$ cat config.mk
export PLATFORM = ihp-sg13g2
export DESIGN_NAME = dphy_hs_lane_tx
export DESIGN_NICKNAME = d
export VERILOG_FILES = /design/src/rtl/dphy_pkg.sv /design/src/rtl/dphy_hs_lane_tx.sv
export SDC_FILE = /design/constraint.sdc
export NUM_CORES = 1
export LEC_CHECK = 0
export BUFFER_PORTS_ARGS = -buffer_cell sg13g2_buf_2
export CORE_AREA = 20 20 83 86
export CTS_BUF_LIST = sg13g2_buf_8
export CTS_CLUSTER_SIZE = 4
export DETAILED_ROUTE_END_ITERATION = 8
export DIE_AREA = 0 0 103 106
export PLACE_DENSITY = 0.58
export SLEW_MARGIN = 10
export SYNTH_ARGS = -nofsm -noshare
export SYNTH_HDL_FRONTEND = slang
export SYNTH_SLANG_ARGS = --single-unit
$ cat constraint.sdc
create_clock -name clk_i -period 0.95 [get_ports clk_i]
set_input_delay 0.285 -clock clk_i [delete_from_list [all_inputs] [get_ports clk_i]]
set_output_delay 0.285 -clock clk_i [all_outputs]
set_load 0.005 [all_outputs]
$ cat src/rtl/dphy_pkg.sv
// rtl/dphy_pkg.sv - shared D-PHY constants and HS lane sequencer state type
// Shared by the HS lane transmitter and the RX byte aligner.
package dphy_pkg;

   localparam logic [7:0] SYNC_PATTERN = 8'hB8;

   typedef enum logic [2:0] {
      ST_IDLE  = 3'd0,
      ST_ZERO  = 3'd1,
      ST_DATA  = 3'd2,
      ST_TRAIL = 3'd3,
      ST_GAP   = 3'd4
   } hs_state_e;

endpackage

$ cat src/rtl/dphy_hs_lane_tx.sv
// rtl/dphy_hs_lane_tx.sv - D-PHY HS byte sequencer for one data lane
// Frames a payload burst as HS-ZERO leader, sync byte, payload, and HS-TRAIL.
module dphy_hs_lane_tx
   import dphy_pkg::*;
#(
   parameter int ZERO_BYTES  = 4,
   parameter int TRAIL_BYTES = 2
)(
   input  logic       clk_i,
   input  logic       rst_n_i,
   input  logic [7:0] tx_data_i,
   input  logic       tx_valid_i,
   input  logic       tx_last_i,
   output logic       tx_ready_o,
   output logic [7:0] hs_byte_o,
   output logic       hs_active_o,
   output logic       busy_o,
   output logic       underflow_o
);

   localparam int CNT_MAX = (ZERO_BYTES > TRAIL_BYTES) ? ZERO_BYTES : TRAIL_BYTES;
   localparam int CW      = $clog2(CNT_MAX + 1);

   localparam logic [CW-1:0] ZERO_LOAD     = CW'(ZERO_BYTES);
   localparam logic [CW-1:0] TRAIL_LOAD    = CW'(TRAIL_BYTES);
   // An underflow emits its first trail byte on the detecting edge.
   localparam logic [CW-1:0] TRAIL_LOAD_UF = CW'(TRAIL_BYTES - 1);
   localparam logic [CW-1:0] CNT_ONE       = CW'(1);

   hs_state_e     r_state;
   hs_state_e     w_state_nxt;
   logic [CW-1:0] r_cnt;
   logic [CW-1:0] w_cnt_nxt;
   logic [7:0]    r_last_byte;
   logic [7:0]    w_last_byte_nxt;
   logic [7:0]    r_hs_byte;
   logic [7:0]    w_hs_byte_nxt;
   logic          r_hs_active;
   logic          w_hs_active_nxt;
   logic [7:0]    w_trail_byte;

   assign w_trail_byte = {8{~r_last_byte[7]}};

   always_ff @(posedge clk_i or negedge rst_n_i) begin
      if (!rst_n_i) begin
         r_state     <= ST_IDLE;
         r_cnt       <= '0;
         r_last_byte <= '0;
         r_hs_byte   <= '0;
         r_hs_active <= 1'b0;
      end else begin
         r_state     <= w_state_nxt;
         r_cnt       <= w_cnt_nxt;
         r_last_byte <= w_last_byte_nxt;
         r_hs_byte   <= w_hs_byte_nxt;
         r_hs_active <= w_hs_active_nxt;
      end
   end

   always_comb begin
      w_state_nxt     = r_state;
      w_cnt_nxt       = r_cnt;
      w_last_byte_nxt = r_last_byte;
      w_hs_byte_nxt   = 8'h00;
      w_hs_active_nxt = 1'b0;

      case (r_state)
         ST_IDLE: begin
            if (tx_valid_i) begin
               w_state_nxt = ST_ZERO;
               w_cnt_nxt   = ZERO_LOAD;
            end
         end

         ST_ZERO: begin
            w_hs_active_nxt = 1'b1;
            if (r_cnt != '0) begin
               w_cnt_nxt = r_cnt - CNT_ONE;
            end else begin
               w_hs_byte_nxt   = SYNC_PATTERN;
               w_last_byte_nxt = SYNC_PATTERN;
               w_state_nxt     = ST_DATA;
            end
         end

         ST_DATA: begin
            w_hs_active_nxt = 1'b1;
            if (tx_valid_i) begin
               w_hs_byte_nxt   = tx_data_i;
               w_last_byte_nxt = tx_data_i;
               if (tx_last_i) begin
                  w_state_nxt = ST_TRAIL;
                  w_cnt_nxt   = TRAIL_LOAD;
               end
            end else begin
               w_hs_byte_nxt = w_trail_byte;
               w_state_nxt   = ST_TRAIL;
               w_cnt_nxt     = TRAIL_LOAD_UF;
            end
         end

         ST_TRAIL: begin
            if (r_cnt != '0) begin
               w_hs_active_nxt = 1'b1;
               w_hs_byte_nxt   = w_trail_byte;
               w_cnt_nxt       = r_cnt - CNT_ONE;
            end else begin
               w_state_nxt = ST_GAP;
            end
         end

         ST_GAP: begin
            w_state_nxt = ST_IDLE;
         end

         default: begin
            w_state_nxt = ST_IDLE;
         end
      endcase
   end

   assign tx_ready_o  = (r_state == ST_DATA);
   assign underflow_o = (r_state == ST_DATA) && !tx_valid_i;
   assign busy_o      = (r_state != ST_IDLE);
   assign hs_byte_o   = r_hs_byte;
   assign hs_active_o = r_hs_active;

endmodule

==> reports/metrics.cfg, run 1 <==
[sta]
setup_viol = 1
drv_fanout = 0
slew_violations = 0
grt_setup_unrepaired = yes
finClkSkew_ns = 0.000975
fmax_mhz = 1020
period_minus_slack_ns = 0.977
hold_viol = 0
fin_crit_sh_pct = 103
worst_slew_pin_slew_ns = 0.207
slew_headroom_pct = 91.7
finalSetupTns_ns = -0.0272
setup_ws_ns = -0.0272

[routing]
routed_wl_um = 2890
drcViolationCount = 0
via_per_inst = 5.36
wl_per_cell_um = 22.6
first_iter_violations = 16
vias = 686
ant_nets = 0
first_pass_iters = 4

[clock_network]
cts_max_path_buffers = 2
clock_tree.root_cell = buf_8
cts_tree = done
cts.sinks = 16
insertion_delay_ns = 0.14
htreeDepth = 2
cts_hold_buf = 0
cts_buffers = 5
clk_pin_slew_ns = 0.02

[power]
p_leak_uw = 0.126
power_uw = 3000
ir_worst_vdd_v = 0.0151
power_density_nw_per_um2 = 1560

[floorplanning]
die_y_um = 106
start_util_pct = 37.7
core_area_um2 = 3770
dieArea_um2 = 10900
io_pins = 24
fp.dieW_um = 103
nWellTaps = 0
fp-row-count = 16

[worst_setup_path]
crit_end = underflow_o
reg2reg_from = r_state[2]
rrSetupSlack_ns = 0.04
cp.arrival_ns = 0.69
worstSetupStartpointType = register
required_ns = 0.66
path_class = reg -> out
worstPathMaxFanout = 3
startpoint = r_state[1]
rr_worst_depth = 6
cp-end-kind = primary output
worstReg2RegEnd = hs_byte_o[4]

[synth]
yosysTopAreaCell = dfrbpq_1
synth.distinct_cells = 24
synthesis.area_um2 = 1420
synth_top_area_share_pct = 55.0
synth_cells = 80
synth_area_per_cell_um2 = 17.8
seq_area_frac_synth_pct = 55.0
synth_seq_cells = 16
synthTopCellsByArea = dfrbpq_1 55%, a21o_1 4.5%, a21oi_1 4.5%
yosysWarnings = 1
syn-num-nets = 92

[placement]
port-buffer-count = 23
hpwl_um = 2240
place_congestion = 0.504

[grt]
antenna_found_initial = 0
grt_pass1_vias = 743
grt_pass1_wl_um = 4540
grt_max_degree = 9
gr-usage-all-layers_pct = 4.07
gr-total-overflow = 0

[final_layout]
diodes = 0
final_common_cell = buf_2
drive_gt1_share_pct = 35.2
area_growth_pct = 35.0
utilization_pct = 51.0
fillerInstances = 233
regArea_um2 = 791
multi_input_area_um2 = 582
nets = 142
layout_common_cells = 26 x buf_2, 17 x buf_1, 12 x dfrbpq_1

[job]
maxCapViolations = 0

[run_status]
violations = setup timing
status = finished with violations

[min_path]
hold_class = in -> reg

==> layer usage <==
layer	up-vias	track usage (%)	part of all wire (%)	wire (um)
Metal4	0	0	0.80	23
Metal5	-	0	0	0
Metal1	386	-	-	-
Metal3	6	6.88	47	1360
Metal2	294	9.79	52	1510
==> worst min path at each step <==
stage	start	end	slack, ns	cells past startpoint
after floorplan	r_cnt[1]	r_cnt[1]	0.31	2
after global placement	r_last_byte[7]	r_last_byte[7]	0.33	2
after detailed placement	r_last_byte[7]	r_last_byte[7]	0.33	2
after CTS	r_state[2]	r_state[1]	0.32	1
after global routing	tx_data_i[0]	hs_byte_o[0]	0.33	2
final	tx_data_i[2]	hs_byte_o[2]	0.34	2
==> critical path: stages, from the launching register on <==
cell and delay, ns:
dfrbpq_2 0.18, nor2b_2 0.11, nand3b_1 0.11, inv_1 0.06
buf_2 0.08
==> through the flow <==
step / setup slack [ns] / cell area [um^2] / std cells / hold WS (ns)
detailed placement: -0.0355 / 1730 / 115 / 0.330
floorplan: 0.0949 / 1420 / 80 / 0.306
global route: -0.0895 / 1920 / 128 / 0.329
CTS: -0.0460 / 1850 / 120 / 0.320
finish: -0.0272 / 1920 / 128 / 0.335
global placement: 0.00179 / 1730 / 115 / 0.325
==> kinds of logic after synthesis <==
| kind of cell | synth area share [%] |
|---|---|
| simple gates | 23.3 |
| compound gates | 13.8 |
| flops | 55.0 |
| buf+inv | 4.59 |
| xor+xnor | 2.04 |
| mux | 1.27 |
==> cell type report <==
cell class,instances,area share [%]
repair buffers,45,20.7
inverters,6,1.79
clock buffers,5,6.13
multi-input cells,56,30.3
flip-flops and latches,16,41.1
==> timing repair <==
item	CTS	global route
endpoints found under the setup margin	11	14
resized for setup	3	7
setup buffers	0	8
pin swaps	0	8
==> cell usage after synthesis <==
master / number
a21o_1: 5
o21ai_1: 2
nor2b_2: 1
nor3_1: 2
and3_1: 3
nand3_1: 4
nor2_1: 6
nor4_2: 1
nor2b_1: 3
nand2_1: 7
mux2_1: 1
dfrbpq_1: 16
a21oi_2: 1
or3_1: 1
a22oi_1: 2
buf_2: 1
or2_1: 2
xnor2_1: 2
nand3b_1: 2
a221oi_1: 1
a21oi_1: 7
buf_8: 1
nand2b_1: 3
inv_1: 6
==> power by group <==
part	internal, uW	total, uW	switching (uW)
Clock	386	567	181
Combinational	517	1020	503
Sequential	1330	1410	83.8
==> registers in the layout, summed over array words and instances (netlist names) <==
| name | count |
|---|---|
| hs_byte_o | 8 |
| r_cnt | 3 |
| r_state | 3 |
| hs_active_o | 1 |
| r_last_byte | 1 |
(Power assumes the default switching activity.)
==> run 2, diff against run 1 <==
- CELL_PAD_IN_SITES_DETAIL_PLACEMENT: not set -> 0
- CELL_PAD_IN_SITES_GLOBAL_PLACEMENT: not set -> 1
- PLACE_DENSITY: 0.58 -> 0.71
==> run 2 against run 1 <==
  * Critical endpoint is now tx_ready_o
  * Register-to-register slack better by 0.02 ns
  * Clock power is 0.7% lower
  * Clock skew hardly changed
  * Sequential power hardly changed
  * Critical path type unchanged
  * Routed wire length is 2.5% lower
  * Die area stayed put
  * The run still ends with setup timing unresolved
  * Critical path depth is 1 higher
  * Cell count stayed put
  * Utilization is 0.34 points higher
  * Combinational power hardly changed
==> reports/metrics.cfg, run 2 (synthesis gave the netlist of run 1 again) <==
[floorplanning]
fp.dieW_um = 103  ; unchanged
io_pins = 24  ; unchanged
dieArea_um2 = 10900  ; unchanged
nWellTaps = 0  ; unchanged
start_util_pct = 37.7  ; unchanged
core_area_um2 = 3770  ; unchanged
die_y_um = 106  ; unchanged
fp-row-count = 16  ; unchanged

[worst_setup_path]
worstSetupStartpointType = register  ; unchanged
cp-end-kind = primary output  ; unchanged
worstPathMaxFanout = 4  ; was 3
required_ns = 0.66  ; about the same
path_class = reg -> out  ; unchanged
cp.arrival_ns = 0.69  ; about the same
reg2reg_from = r_state[1]  ; was r_state[2]
startpoint = r_state[1]  ; unchanged

[power]
power.clock.fraction_pct = 18.7  ; was 18.9%
power_frac_seq_pct = 47.2  ; was 47.1%
p_int_uw = 2240  ; was 2230 uW
power_density_nw_per_um2 = 1560  ; about the same
swShare_pct = 25.7  ; was 25.6%
ir_worst_vdd_v = 0.00978  ; was 0.0151 V
combPwrFrac_pct = 34.1  ; was 34.0%
p_leak_uw = 0.126  ; about the same
power_uw = 3010  ; was 3000 uW
p_switching_uw = 775  ; was 767 uW

[sta]
slew_violations = 0  ; unchanged
worst_slew_pin_slew_ns = 0.199  ; was 0.207 ns
period_minus_slack_ns = 0.976  ; was 0.977 ns
slew_headroom_pct = 92.0  ; was 91.7%
fin_crit_sh_pct = 103  ; about the same
setup_viol = 3  ; was 1
hold_viol = 0  ; unchanged
drv_fanout = 0  ; unchanged
fmax_mhz = 1020  ; about the same
worst_hold_slack_ns = 0.336  ; was 0.335 ns
setup_ws_ns = -0.0261  ; was -0.0272 ns
grt_setup_unrepaired = yes  ; unchanged
finClkSkew_ns = 0.00145  ; was 0.000975 ns

[final_layout]
layout_common_cells = 23 x buf_2, 20 x buf_1, 13 x dfrbpq_1  ; was 26 x buf_2, 17 x buf_1, 12 x dfrbpq_1
fin_cells = 128  ; unchanged
area_growth_pct = 35.9  ; was 35.0%
diodes = 0  ; unchanged
final_cell_area_um2 = 1940  ; was 1920 um^2
multi_input_area_um2 = 591  ; was 582 um^2
final_common_cell = buf_2  ; unchanged
nets = 142  ; unchanged
regArea_um2 = 789  ; was 791 um^2
largest_reg_flops = 8  ; unchanged
drive_gt1_share_pct = 33.6  ; was 35.2%
fillerInstances = 229  ; was 233
utilization_pct = 51.3  ; was 51.0%

[placement]
hpwl_um = 2180  ; was 2240 um
dp.cells = 113  ; was 115
placed_cell_area_um2 = 1720  ; was 1730 um^2
port-buffer-count = 23  ; unchanged
place_congestion = 0.497  ; was 0.504

[clock_network]
cts_hold_buf = 0  ; unchanged
clk_pin_slew_ns = 0.02  ; about the same
cts.sinks = 16  ; unchanged
htreeDepth = 2  ; unchanged
cts_max_path_buffers = 2  ; unchanged
cts_tree = done  ; unchanged
clock_tree.root_cell = buf_8  ; unchanged
insertion_delay_ns = 0.14  ; about the same
cts_buffers = 5  ; unchanged

[routing]
via_per_inst = 5.27  ; was 5.36
route.metal3.wl_um = 1340  ; was 1360 um
first_pass_iters = 2  ; was 4
ant_nets = 0  ; unchanged
vias = 674  ; was 686
wl_metal2_um = 1460  ; was 1510 um
routed_wl_um = 2820  ; was 2890 um
wl_metal4_um = 15  ; was 23 um
first_iter_violations = 47  ; was 16
drcViolationCount = 0  ; unchanged
wl_per_cell_um = 22.0  ; was 22.6 um

[run_status]
violations = setup timing  ; unchanged
status = finished with violations  ; unchanged

[grt]
antenna_found_initial = 0  ; unchanged
grt_pass1_wl_um = 4570  ; was 4540 um
grt_pass1_vias = 748  ; was 743
gr-usage-all-layers_pct = 4.03  ; was 4.07%
gr-total-overflow = 0  ; unchanged
grt_max_degree = 9  ; unchanged

[min_path]
hold_class = in -> reg  ; unchanged
hold_start = tx_data_i[6]  ; was tx_data_i[2]

[job]
maxCapViolations = 0  ; unchanged

## run 2: timing repair
| item | in CTS | in global routing |
|---|---|---|
| endpoints found under the hold margin | 0 | 0 |
| cloned | 0 | 0 |
| setup buffers | 3 | 7 |
| pin swaps | 1 | 5 |
| endpoints found under the setup margin | 3 | 15 |
| gates resized for setup | 4 | 6 |
## run 2: routing by layer
layer   vias to the layer above  global-route usage, %  share of wire, %
Metal5                        -                      0                 0
Metal4                        0                      0              0.53
Metal3                        4                   6.65                47
Metal2                      286                   9.93                52
Metal1                      384                      -                 -
## run 2: path summary, 6_finish.rpt
kind	endpoint	slack (ns)	cells after the start
max	tx_ready_o	-0.03	5
min reg2reg	r_last_byte[7]	0.34	2
min in group asynchronous	r_state[1]	0.40	1
max in group asynchronous	r_cnt[2]	0.40	2
min	hs_byte_o[6]	0.34	2
max reg2reg	r_cnt[1]	0.06	5
## run 2: power groups by stage
stage	logic, uW	clock network (uW)	registers, uW
finish	1030	563	1420
global route	1160	609	1450
CTS	957	575	1420
detailed placement	935	0	1420
global placement	928	0	1420
floorplan	591	0	1420
## run 2: final cells by class
type | instances | share of cell area [%]
Sequential cell | 16 | 40.8
Multi-Input combinational cell | 56 | 30.6
Timing Repair Buffer | 45 | 20.7
Clock buffer | 5 | 6.09
Inverter | 6 | 1.87
## run 2: critical path, cell delays in order, from the launching register on
cell	delay, ns
dfrbpq_2	0.19
nor2b_2	0.11
buf_1	0.08
nand2_2	0.07
inv_2	0.04
buf_2	0.07
## run 2: metrics by stage
step	worst slack [ns]	setup TNS (ns)
CTS	-0.0257	-0.0710
detailed placement	-0.00230	-0.00230
global placement	-0.00385	-0.00385
finish	-0.0261	-0.0397
global route	-0.0878	-0.231
floorplan	0.0949	0
==> run 3, diff against run 2 <==
- CORE_AREA: 20 20 83 86 -> 18 18 81 84
- DIE_AREA: 0 0 103 106 -> 0 0 99 102
==> run 3 against run 2 <==
  * Register-to-register slack about the same
  * Design area down 4.4%
  * Flip-flop and latch count unchanged
  * Fmax down 1.9%
  * Total power down 2.5%
  * Critical endpoint is now underflow_o
  * Utilization down 5.1 points
  * The flow still finishes with violations (setup timing)
  * Clock skew down 0.00068 ns
  * Largest power group unchanged
  * Combinational power down 7%
==> reports/metrics.cfg, run 3 (synthesis gave the netlist of run 1 again) <==
[run_status]
status = finished with violations  ; unchanged
violations = setup timing  ; unchanged

[sta]
slew_headroom_pct = 92.4  ; was 92.0%
worst_slew_pin_slew_ns = 0.190  ; was 0.199 ns
grt_setup_unrepaired = yes  ; unchanged
hold_viol = 0  ; unchanged
fmax_mhz = 1000  ; was 1020 MHz
period_minus_slack_ns = 0.995  ; was 0.976 ns
slew_violations = 0  ; unchanged
finClkSkew_ns = 0.000774  ; was 0.00145 ns
fin_crit_sh_pct = 105  ; was 103%
setup_ws_ns = -0.0454  ; was -0.0261 ns
setup_viol = 3  ; unchanged
drv_fanout = 0  ; unchanged

[clock_network]
insertion_delay_ns = 0.14  ; about the same
cts_buffers = 5  ; unchanged
clock_tree.root_cell = buf_8  ; unchanged
cts_tree = done  ; unchanged
htreeDepth = 2  ; unchanged
clk_pin_slew_ns = 0.02  ; about the same
cts.sinks = 16  ; unchanged
cts_hold_buf = 0  ; unchanged
cts_max_path_buffers = 2  ; unchanged

[job]
maxCapViolations = 0  ; unchanged

[worst_setup_path]
cp.depth = 4  ; was 5
crit_slowest_cell = dfrbpq_2  ; unchanged
worstReg2RegEnd = r_last_byte[7]  ; was r_cnt[1]
rrSetupSlack_ns = 0.07  ; was 0.06 ns
cp.arrival_ns = 0.71  ; was 0.69 ns
worstPathMaxFanout = 3  ; was 4
cpLargestDelayFamily = simple AND/OR/NAND/NOR gates  ; was flip-flops
reg2reg_from = r_state[1]  ; unchanged
cpPeakStageDelay_ns = 0.19  ; about the same
path_class = reg -> out  ; unchanged
rr_worst_depth = 5  ; unchanged
critPathBufInv = 2  ; was 3
worstSetupStartpointType = register  ; unchanged
path_cells = nor2b_2, nand3b_1, inv_1, buf_2  ; was nor2b_2, buf_1, nand2_2, inv_2, buf_2
required_ns = 0.66  ; about the same
cp-end-kind = primary output  ; unchanged

[floorplanning]
fp-row-count = 17  ; was 16
fp.dieW_um = 99  ; was 103 um
core_area_um2 = 4010  ; was 3770 um^2
dieArea_um2 = 10100  ; was 10,900 um^2
start_util_pct = 35.5  ; was 37.7%
nWellTaps = 0  ; unchanged
io_pins = 24  ; unchanged
die_y_um = 102  ; was 106 um

[final_layout]
final_common_cell = buf_2  ; unchanged
largest_reg_flops = 8  ; unchanged
diodes = 0  ; unchanged
drive_gt1_share_pct = 33.3  ; was 33.6%
layout_common_cells = 25 x buf_2, 13 x dfrbpq_1, 11 x buf_1  ; was 23 x buf_2, 20 x buf_1, 13 x dfrbpq_1
fin_cells = 120  ; was 128
nets = 134  ; was 142
area_growth_pct = 29.9  ; was 35.9%

[routing]
first_pass_iters = 3  ; was 2
via_per_inst = 5.53  ; was 5.27
wl_per_cell_um = 23.4  ; was 22.0 um
vias = 663  ; was 674
routed_wl_um = 2800  ; was 2820 um
ant_nets = 0  ; unchanged
drcViolationCount = 0  ; unchanged
first_iter_violations = 40  ; was 47

[grt]
gr-usage-all-layers_pct = 4.24  ; was 4.03%
antenna_found_initial = 0  ; unchanged
grt_max_degree = 9  ; unchanged
grt_pass1_wl_um = 4480  ; was 4570 um
gr-total-overflow = 0  ; unchanged
grt_pass1_vias = 679  ; was 748

[power]
p_leak_uw = 0.143  ; was 0.126 uW
power_uw = 2940  ; was 3010 uW
ir_worst_vdd_v = 0.0179  ; was 0.00978 V
power_density_nw_per_um2 = 1590  ; was 1560 nW/um^2

[placement]
dp.cells = 115  ; was 113
dp_slack_ns = 0.0129  ; was -0.00230 ns
hpwl_um = 2370  ; was 2180 um
place_congestion = 0.474  ; was 0.497
port-buffer-count = 23  ; unchanged

[min_path]
hold_start = r_state[2]  ; was tx_data_i[6]
worstHoldPathCells = 1  ; was 2
hold_class = reg -> reg  ; was in -> reg
whs_endpoint = r_state[1]  ; was hs_byte_o[6]

run 3: cell type report:
cell class,count,area (um^2)
fillers,260,2160
flip-flops and latches,16,789
multi-input cells,56,581
repair buffers,37,330
clock buffers,5,118
inverters,6,32.7
run 3: worst max-delay path by stage:
stage | startpoint | slack (ns) | endpoint
finish | r_state[1] | -0.05 | underflow_o
CTS | r_state[1] | -0.05 | underflow_o
global route | r_state[1] | -0.11 | underflow_o
detailed placement | tx_valid_i | 0.01 | r_cnt[1]
floorplan | r_state[1] | 0.09 | underflow_o
global placement | tx_valid_i | 0.01 | r_cnt[0]
run 3: what timing repair did:
| item | in CTS | in global routing |
|---|---|---|
| endpoints found under the setup margin | 3 | 13 |
| gates cloned | 0 | 0 |
| resized for setup | 3 | 3 |
| hold endpoints to repair | 0 | 0 |
| setup buffers | 0 | 0 |
| pin swaps | 1 | 1 |
run 3: per-stage QoR:
| stage | utilization (%) | hold slack, ns | setup TNS [ns] | cell area [um^2] |
|---|---|---|---|---|
| 3_5_place_dp | 42.9 | 0.345 | 0 | 1720 |
| 2_1_floorplan | - | 0.306 | 0 | 1420 |
| 4_1_cts | 46.0 | 0.308 | -0.0798 | 1850 |
| 6_report | 46.2 | 0.311 | -0.0996 | 1850 |
| 5_1_grt | 46.2 | 0.327 | -0.297 | 1850 |
| 3_3_place_gp | 42.9 | 0.331 | 0 | 1720 |
run 3: layer usage:
layer	vias to the layer above	wire length [um]	track usage, %
Metal5	-	0	0
Metal3	4	1260	6.61
Metal1	367	-	-
Metal2	292	1540	10.8
Metal4	0	5	0
run 3: power by group:
group / switching (uW) / total [uW] / internal, uW
registers: 94.7 / 1420 / 1320
clock network: 174 / 560 / 386
logic: 483 / 957 / 474
